## src/rtl/ctrl_pkg.sv

```systemverilog
// ctrl_pkg: shared definitions for the RV32I main-control decode stage.
//   - RV32I base opcode constants (instruction bits [6:0])
//   - ALU operation class encoding driven to the execute stage
//   - ctrl_word_t: decoded control bits plus the illegal-opcode flag
package ctrl_pkg;

   localparam logic [6:0] OP_R      = 7'd51;
   localparam logic [6:0] OP_I      = 7'd19;
   localparam logic [6:0] OP_LOAD   = 7'd3;
   localparam logic [6:0] OP_STORE  = 7'd35;
   localparam logic [6:0] OP_BRANCH = 7'd99;
   localparam logic [6:0] OP_JAL    = 7'd111;
   localparam logic [6:0] OP_JALR   = 7'd103;
   localparam logic [6:0] OP_LUI    = 7'd55;
   localparam logic [6:0] OP_AUIPC  = 7'd23;
   localparam logic [6:0] OP_FENCE  = 7'd15;
   localparam logic [6:0] OP_SYS    = 7'd115;

   typedef enum logic [1:0] {
      ALU_ADD = 2'd0,   // address generation
      ALU_BR  = 2'd1,   // branch compare
      ALU_R   = 2'd2,   // operation selected by R-type funct fields
      ALU_I   = 2'd3    // operation selected by I-type funct fields
   } alu_op_e;

   typedef struct packed {
      logic    branch;
      logic    jump;
      logic    mem_read;
      logic    mem_to_reg;
      logic    mem_write;
      logic    alu_src;
      logic    reg_write;
      logic    pc_src_a;
      logic    lui;
      alu_op_e alu_op;
      logic    illegal;
   } ctrl_word_t;

   // Control word for an undecodable instruction: no side-effects, only the flag.
   function automatic ctrl_word_t ctrl_illegal();
      ctrl_word_t c;
      c         = '0;
      c.illegal = 1'b1;
      return c;
   endfunction

endpackage

```

## src/rtl/ctrl_decode_comb.sv

```systemverilog
// ctrl_decode_comb: purely combinational opcode -> control word mapping.
// Ports:
//   opcode_i  in   7  instruction bits [6:0]
//   ctrl_o    out     decoded control word (illegal set for unknown opcodes)
// EN_JUMP = 0 selects the legacy mode in which JAL/JALR/LUI/AUIPC are illegal.
module ctrl_decode_comb
   import ctrl_pkg::*;
#(
   parameter int EN_JUMP = 1
) (
   input  logic [6:0] opcode_i,
   output ctrl_word_t ctrl_o
);

   localparam bit JUMP_ON = (EN_JUMP != 0);

   always_comb begin
      ctrl_o = '0;
      case (opcode_i)
         OP_R: begin
            ctrl_o.reg_write = 1'b1;
            ctrl_o.alu_op    = ALU_R;
         end
         OP_I: begin
            ctrl_o.reg_write = 1'b1;
            ctrl_o.alu_src   = 1'b1;
            ctrl_o.alu_op    = ALU_I;
         end
         OP_LOAD: begin
            ctrl_o.reg_write  = 1'b1;
            ctrl_o.mem_read   = 1'b1;
            ctrl_o.mem_to_reg = 1'b1;
            ctrl_o.alu_src    = 1'b1;
         end
         OP_STORE: begin
            ctrl_o.mem_write = 1'b1;
            ctrl_o.alu_src   = 1'b1;
         end
         OP_BRANCH: begin
            ctrl_o.branch = 1'b1;
            ctrl_o.alu_op = ALU_BR;
         end
         OP_JAL: begin
            if (JUMP_ON) begin
               ctrl_o.jump      = 1'b1;
               ctrl_o.reg_write = 1'b1;
               ctrl_o.pc_src_a  = 1'b1;
            end else begin
               ctrl_o = ctrl_illegal();
            end
         end
         OP_JALR: begin
            if (JUMP_ON) begin
               ctrl_o.jump      = 1'b1;
               ctrl_o.reg_write = 1'b1;
               ctrl_o.alu_src   = 1'b1;
            end else begin
               ctrl_o = ctrl_illegal();
            end
         end
         OP_LUI: begin
            if (JUMP_ON) begin
               ctrl_o.reg_write = 1'b1;
               ctrl_o.lui       = 1'b1;
               ctrl_o.alu_src   = 1'b1;
            end else begin
               ctrl_o = ctrl_illegal();
            end
         end
         OP_AUIPC: begin
            if (JUMP_ON) begin
               ctrl_o.reg_write = 1'b1;
               ctrl_o.pc_src_a  = 1'b1;
               ctrl_o.alu_src   = 1'b1;
            end else begin
               ctrl_o = ctrl_illegal();
            end
         end
         OP_FENCE, OP_SYS: begin
            // legal, but nothing for the datapath to do
         end
         default: ctrl_o = ctrl_illegal();
      endcase

      // Compressed-encoding space is not supported: low bits must be 2'b11.
      if (opcode_i[1:0] != 2'b11) begin
         ctrl_o = ctrl_illegal();
      end
   end

endmodule

```

## src/rtl/control_decode_stage.sv

```systemverilog
// control_decode_stage: one elastic pipeline slot that decodes RV32I opcodes
// into a registered control word and counts illegal instructions.
// Ports:
//   clk, rst            clock (rising edge), async active-high reset
//   in_valid/in_ready   upstream handshake (in_ready = !out_valid || out_ready)
//   instruction         instruction word, opcode in [6:0]
//   flush               drop the held entry and anything presented this cycle
//   out_valid/out_ready downstream handshake
//   out_instr           registered instruction
//   branch..lui, alu_op registered control bits
//   illegal             held entry has an undecoded opcode
//   illegal_cnt         saturating count of accepted illegal instructions
module control_decode_stage
   import ctrl_pkg::*;
#(
   parameter int ILEN    = 32,
   parameter int CNT_W   = 16,
   parameter int EN_JUMP = 1
) (
   input  logic             clk,
   input  logic             rst,
   input  logic             in_valid,
   output logic             in_ready,
   input  logic [ILEN-1:0]  instruction,
   input  logic             flush,
   output logic             out_valid,
   input  logic             out_ready,
   output logic [ILEN-1:0]  out_instr,
   output logic             branch,
   output logic             jump,
   output logic             mem_read,
   output logic             mem_to_reg,
   output logic             mem_write,
   output logic             alu_src,
   output logic             reg_write,
   output logic             pc_src_a,
   output logic             lui,
   output logic [1:0]       alu_op,
   output logic             illegal,
   output logic [CNT_W-1:0] illegal_cnt
);

   localparam logic [CNT_W-1:0] CNT_MAX = '1;
   localparam logic [CNT_W-1:0] CNT_ONE = {{(CNT_W-1){1'b0}}, 1'b1};

   ctrl_word_t       dec_ctrl;
   logic             accept;

   logic             valid_q, valid_d;
   logic [ILEN-1:0]  instr_q, instr_d;
   ctrl_word_t       ctrl_q, ctrl_d;
   logic [CNT_W-1:0] cnt_q, cnt_d;

   ctrl_decode_comb #(
      .EN_JUMP (EN_JUMP)
   ) u_decode (
      .opcode_i (instruction[6:0]),
      .ctrl_o   (dec_ctrl)
   );

   assign in_ready = !valid_q || out_ready;
   // Flush wins: a presented instruction is neither registered nor counted.
   assign accept   = in_valid && in_ready && !flush;

   always_comb begin
      valid_d = valid_q;
      instr_d = instr_q;
      ctrl_d  = ctrl_q;
      cnt_d   = cnt_q;

      if (flush) begin
         valid_d = 1'b0;
      end else if (accept) begin
         valid_d = 1'b1;
         instr_d = instruction;
         ctrl_d  = dec_ctrl;
      end else if (out_ready) begin
         valid_d = 1'b0;
      end

      if (accept && dec_ctrl.illegal && (cnt_q != CNT_MAX)) begin
         cnt_d = cnt_q + CNT_ONE;
      end
   end

   always_ff @(posedge clk or posedge rst) begin
      if (rst) begin
         valid_q <= 1'b0;
         instr_q <= '0;
         ctrl_q  <= '0;
         cnt_q   <= '0;
      end else begin
         valid_q <= valid_d;
         instr_q <= instr_d;
         ctrl_q  <= ctrl_d;
         cnt_q   <= cnt_d;
      end
   end

   assign out_valid   = valid_q;
   assign out_instr   = instr_q;
   assign branch      = ctrl_q.branch;
   assign jump        = ctrl_q.jump;
   assign mem_read    = ctrl_q.mem_read;
   assign mem_to_reg  = ctrl_q.mem_to_reg;
   assign mem_write   = ctrl_q.mem_write;
   assign alu_src     = ctrl_q.alu_src;
   assign reg_write   = ctrl_q.reg_write;
   assign pc_src_a    = ctrl_q.pc_src_a;
   assign lui         = ctrl_q.lui;
   assign alu_op      = ctrl_q.alu_op;
   assign illegal     = ctrl_q.illegal;
   assign illegal_cnt = cnt_q;

endmodule

```

## config.mk

```make
export PLATFORM = asap7
export DESIGN_NAME = control_decode_stage
export DESIGN_NICKNAME = d
export VERILOG_FILES = /design/src/rtl/ctrl_pkg.sv /design/src/rtl/ctrl_decode_comb.sv /design/src/rtl/control_decode_stage.sv
export SDC_FILE = /design/constraint.sdc
export NUM_CORES = 1
export LEC_CHECK = 0
export ABC_AREA = 1
export BUFFER_PORTS_ARGS = -buffer_cell BUFx3_ASAP7_75t_R
export CORE_UTILIZATION = 30
export CORNER = TC
export DETAILED_ROUTE_END_ITERATION = 10
export HOLD_SLACK_MARGIN = 5.0
export SLEW_MARGIN = 20
export SYNTH_ARGS = -nofsm -noshare
export SYNTH_HDL_FRONTEND = slang
export SYNTH_HIERARCHICAL = 1
export SYNTH_MINIMUM_KEEP_SIZE = 0
export SYNTH_SLANG_ARGS = --single-unit
```

## constraint.sdc

```tcl
# times in ps, capacitances in fF
create_clock -name clk -period 355 [get_ports clk]
set_input_delay 35.5 -clock clk [delete_from_list [all_inputs] [get_ports clk]]
set_output_delay 35.5 -clock clk [all_outputs]
set_load 1 [all_outputs]
```

* Yosys cells after proc, flatten, opt, wreduce, memory -nomap -nowiden
Cells that the tools add are included.
** Word-level totals
- Register bits after elaboration :: 61
- Bits of input ports :: 37
- Word-level logic and storage cells :: 57
** Operators by class
- $add $sub $neg :: 1
- Equality and inequality tests :: 13
- Mux-type cells :: 14
- Bitwise operators :: 1
- Reduce and logical (&&, ||, !) cells :: 14
** Operators by type and width (count)
- 7-bit == test (second input constant) :: 4
- 7-bit by 6-bit == test with 1-bit output (second input constant) :: 3
- 16-bit by 1-bit adder with 16-bit output (second input constant) :: 1
- 16-bit inequality test (second input constant) :: 1
- 7-bit by 5-bit == test with 1-bit output (second input constant) :: 2
- 12-bit 2-to-1 mux :: 1
- 1-bit 2-to-1 mux :: 11
- 11-bit OR reduction :: 1
- 7-bit by 2-bit == test with 1-bit output (second input constant) :: 1
- 7-bit by 4-bit == test with 1-bit output (second input constant) :: 1
- 7-bit OR reduction :: 1
- 2-bit case mux with 3 select lines :: 1
- 6-bit OR reduction :: 1
- 1-bit logical AND :: 4
- 2-bit OR reduction :: 2
- 3-bit nonzero test :: 1
- 1-bit zero test :: 2
- 2-bit 2-to-1 mux :: 1
- 2-bit inequality test (second input constant) :: 1
- 2-bit AND reduction :: 1
- 1-bit logical OR :: 1
- 1-bit NOT :: 1

* Depth between registers and ports, before layout
- Depth in word-level cells :: 6
- Depth in mapped cells :: 12
- Gate-level depth less buffers :: 12

* Hierarchy
The synthesis kept the hierarchy.
** Modules (own cells, without submodules)
- control_decode_stage :: instances 1, cells each 326, area an instance 45.519 um^2, seq. area each 23.124 um^2
- ctrl_decode_comb :: instances 1, cells each 48, area an instance 5.205 um^2, seq. area each 0.000 um^2

* Worst setup path after synthesis
Ideal clock, no wire load.
- Path type :: input -> register
- Start point :: in instruction[5]
- End point :: reg cnt_q[7], in the netlist illegal_cnt[7]
- Arrival :: 254.6 ps
- Setup slack :: 72.2 ps
- Cell stages on the path :: 12
- Path buffers :: 2
- Cells stage by stage :: BUFx6f -> NOR2x2 -> NAND2x2 -> NOR2x2 -> NOR2x2 -> NAND2x2 -> NOR3x1 -> NAND3x2 -> AOI21x1 -> BUFx6f -> NAND2x1 -> OAI21x1
** RTL lines
- start: declaration :: line control_decode_stage.sv:24 : input logic [ILEN-1:0] instruction,
- end signal: assignment :: line control_decode_stage.sv:96 : cnt_q <= cnt_d;
- end: declaration :: line control_decode_stage.sv:52 : logic [CNT_W-1:0] cnt_q, cnt_d;

* Worst setup path after layout
- Start point :: reg valid_q, in the netlist out_valid
- End point :: out in_ready
** On the way
- Longest elaborated chain between the ends :: 2
** RTL lines
- start: declaration :: line control_decode_stage.sv:49 : logic valid_q, valid_d;
- start signal: assignment :: line control_decode_stage.sv:93 : valid_q <= valid_d;
- 1-bit zero test :: line control_decode_stage.sv:61 : assign in_ready = !valid_q || out_ready;
- 1-bit logical OR :: line control_decode_stage.sv:61
- end: declaration :: line control_decode_stage.sv:23 : output logic in_ready,
Every way passes these cells.

==> impl_metrics.ini <==
[run_status]
status = finished, final reports clean

[sta]
skew_ps = 3.55
holdWs_ps = 9.47
report.final.slew_viol_count = 0
finalHoldViolCount = 0
slew_headroom_pct = 63.0
min_period_ps = 306
min_period_over_period_pct = 86.2
fmax_mhz = 3270
setup_viol = 0
rsz0062_at_grt = false
worst_pin_slew_ps = 118
fin_tns_setup_ps = 0

[final_layout]
final_util_pct = 41.4
drive_above_1_share_pct = 35.0
multi_input_area_um2 = 22.3
final_area_um2 = 68.0
largest_reg_flops = 32
area_growth_pct = 34.1
regArea_um2 = 23.1
num-fill-cells = 851
finish.net_count = 600
antenna_cells = 0

[placement]
dpl_cell_area_um2 = 63.6
dp_hpwl_um = 839
routabilityCongestion = 0.548
portBuffers = 98

[synthesis]
ys_seq_elements = 61
yosys.area.top_type_share_pct = 45.6
synth-main-ff-cell = DFFASRHQNx1
synthCells = 374
ys_top_cells_by_area = DFFASRHQNx1, AND3x1, AO21x1
synth_commonest_cells = INVx1, DFFASRHQNx1, AND3x1, AO21x1, NAND2x1
synth_area_leader_cell = DFFASRHQNx1
synth_area_um2 = 50.7
ys_seq_area_share_pct = 45.6
synthDistinctLibCells = 28
yosysMostFrequentCell = INVx1
syn-mean-instance-area_um2 = 0.136
yosysWarnings = 33
async_flop_share_pct = 100

[clocking]
cts_setup_buffers = 0
path_clk_slew_ps = 21
clk_latency_ps = 62
cts_resized = 0
ctsRootBufferMaster = BUFx4
cts_tree = built
htreeDepth = 3
cts_buffer_depth = 2
cts_hold_buf = 32
cts_inserted_buffers = 9
clock_sinks = 61

[grt]
grt_first_pass_wirelength_um = 1810
grt_usage_pct = 6.30
grt_pass1_vias = 3801
grt.overflow.total = 0
grt_max_degree = 62

[route]
m3_length_um = 537
first_iter_violations = 78
vias = 3820
wl_um = 1120
wire_per_inst_um = 1.69
vias_per_cell = 5.77
drcViolationCount = 0
postRouteAntennaNets = 0
m2Wirelength_um = 421
wl_m4_um = 104
dr.pass1.iters = 4

[die]
core_um2 = 164
fp.dieH_um = 15.0
rows = 47
pin_count = 99
initial_core_util_pct = 30.8
die_w_um = 15.0
die_area_um2 = 225

[min_path]
hold_start = instruction[2]
min_path_type = primary input to flop

[worst_setup_path]
critPathRequiredTime_ps = 320
r2r-start = illegal_cnt[1]$_DFFE_PP0P_
regToRegSetupSlack_ps = 64
critPathKind = flop to output port
cp-end-kind = output port
crit_path_start_kind = flop
cp.arrival_ps = 271
crit_start = out_valid$_DFFE_PP0P_
path_max_fanout = 27

[pwr]
p_leak_nw = 50.4
p_per_area_nw_per_um2 = 9000
power_w = 0.000612
ir_drop_v = 0.00255

[flow_run]
cap_violations = 0
-- report_power, final --
part	switching (W)	leakage (nW)	total (W)	internal (W)
clock	0.0000742	2.69	0.000180	0.000105
combinational	0.000100	37.7	0.000203	0.000103
sequential	0.0000320	9.96	0.000230	0.000198
total	0.000206	50.4	0.000612	0.000406
-- cells in the final DEF, fill, tap and decap left out, drive strengths merged --
cell type,instances
DFFASRHQN,61
OAI21,12
NOR2,39
AOI21,8
NAND2,34
INV,80
AND4,2
OR2,2
AND3,46
BUF,151
TIEHI,61
AND2,5
NAND3,4
AO21,45
OAI22,1
NOR3,5
OR3,1
XOR2,11
-- layout make-up --
type                            count  share of cell area [%]
Clock buffer                       15                    2.91
Clock inverter                      1                   0.107
Inverter                           79                    5.38
Multi-Input combinational cell    215                    32.8
Sequential cell                    61                    34.0
Tap cell                           94                    4.03
Tie cell                           61                    3.92
Timing Repair Buffer              136                    16.9
-- stage by stage --
step | setup slack, ps | instances
floorplan | 72.2 | 434
global placement | 37.5 | 614
detailed placement | 35.0 | 614
CTS | 44.5 | 662
global route | 36.0 | 662
finish | 49.0 | 662
-- final timing paths --
kind                                                     to  cells after the start
worst min register to register  illegal_cnt[15]$_DFFE_PP0P_                      1
worst max register to register   illegal_cnt[9]$_DFFE_PP0P_                      7
worst min-delay path               out_instr[2]$_DFFE_PP0P_                      3
worst max-delay path                               in_ready                      3
max in group asynchronous            mem_to_reg$_DFFE_PP0P_                      4
min in group asynchronous       illegal_cnt[11]$_DFFE_PP0P_                      4
-- kinds of logic after synthesis --
| group | count (synthesis) | synth area share, % |
|---|---|---|
| AOI/OAI and AO/OA | 66 | 12.6 |
| xor gates and xnor gates | 11 | 3.48 |
| buffers and inverters | 97 | 10.4 |
| DFF | 61 | 45.6 |
| other | 1 | 0.0862 |
| and+or+nand+nor | 138 | 27.8 |
-- layer usage --
layer | vias up | share of wire, % | GRT usage [%]
M1 | 1470 | - | -
M2 | 2082 | 38 | 13.3
M3 | 204 | 48 | 12.1
M4 | 64 | 9.3 | 3.25
M5 | 0 | 5.2 | 2.28
M6 | 0 | 0 | 0
M7 | - | 0 | 0
-- worst max-delay path, stage by stage, from the launching register on --
cell and delay [ps]:
DFFASRHQNx1 60, OR2x2 54, BUFx3 58, BUFx3 31
(Power assumes the default switching activity.)
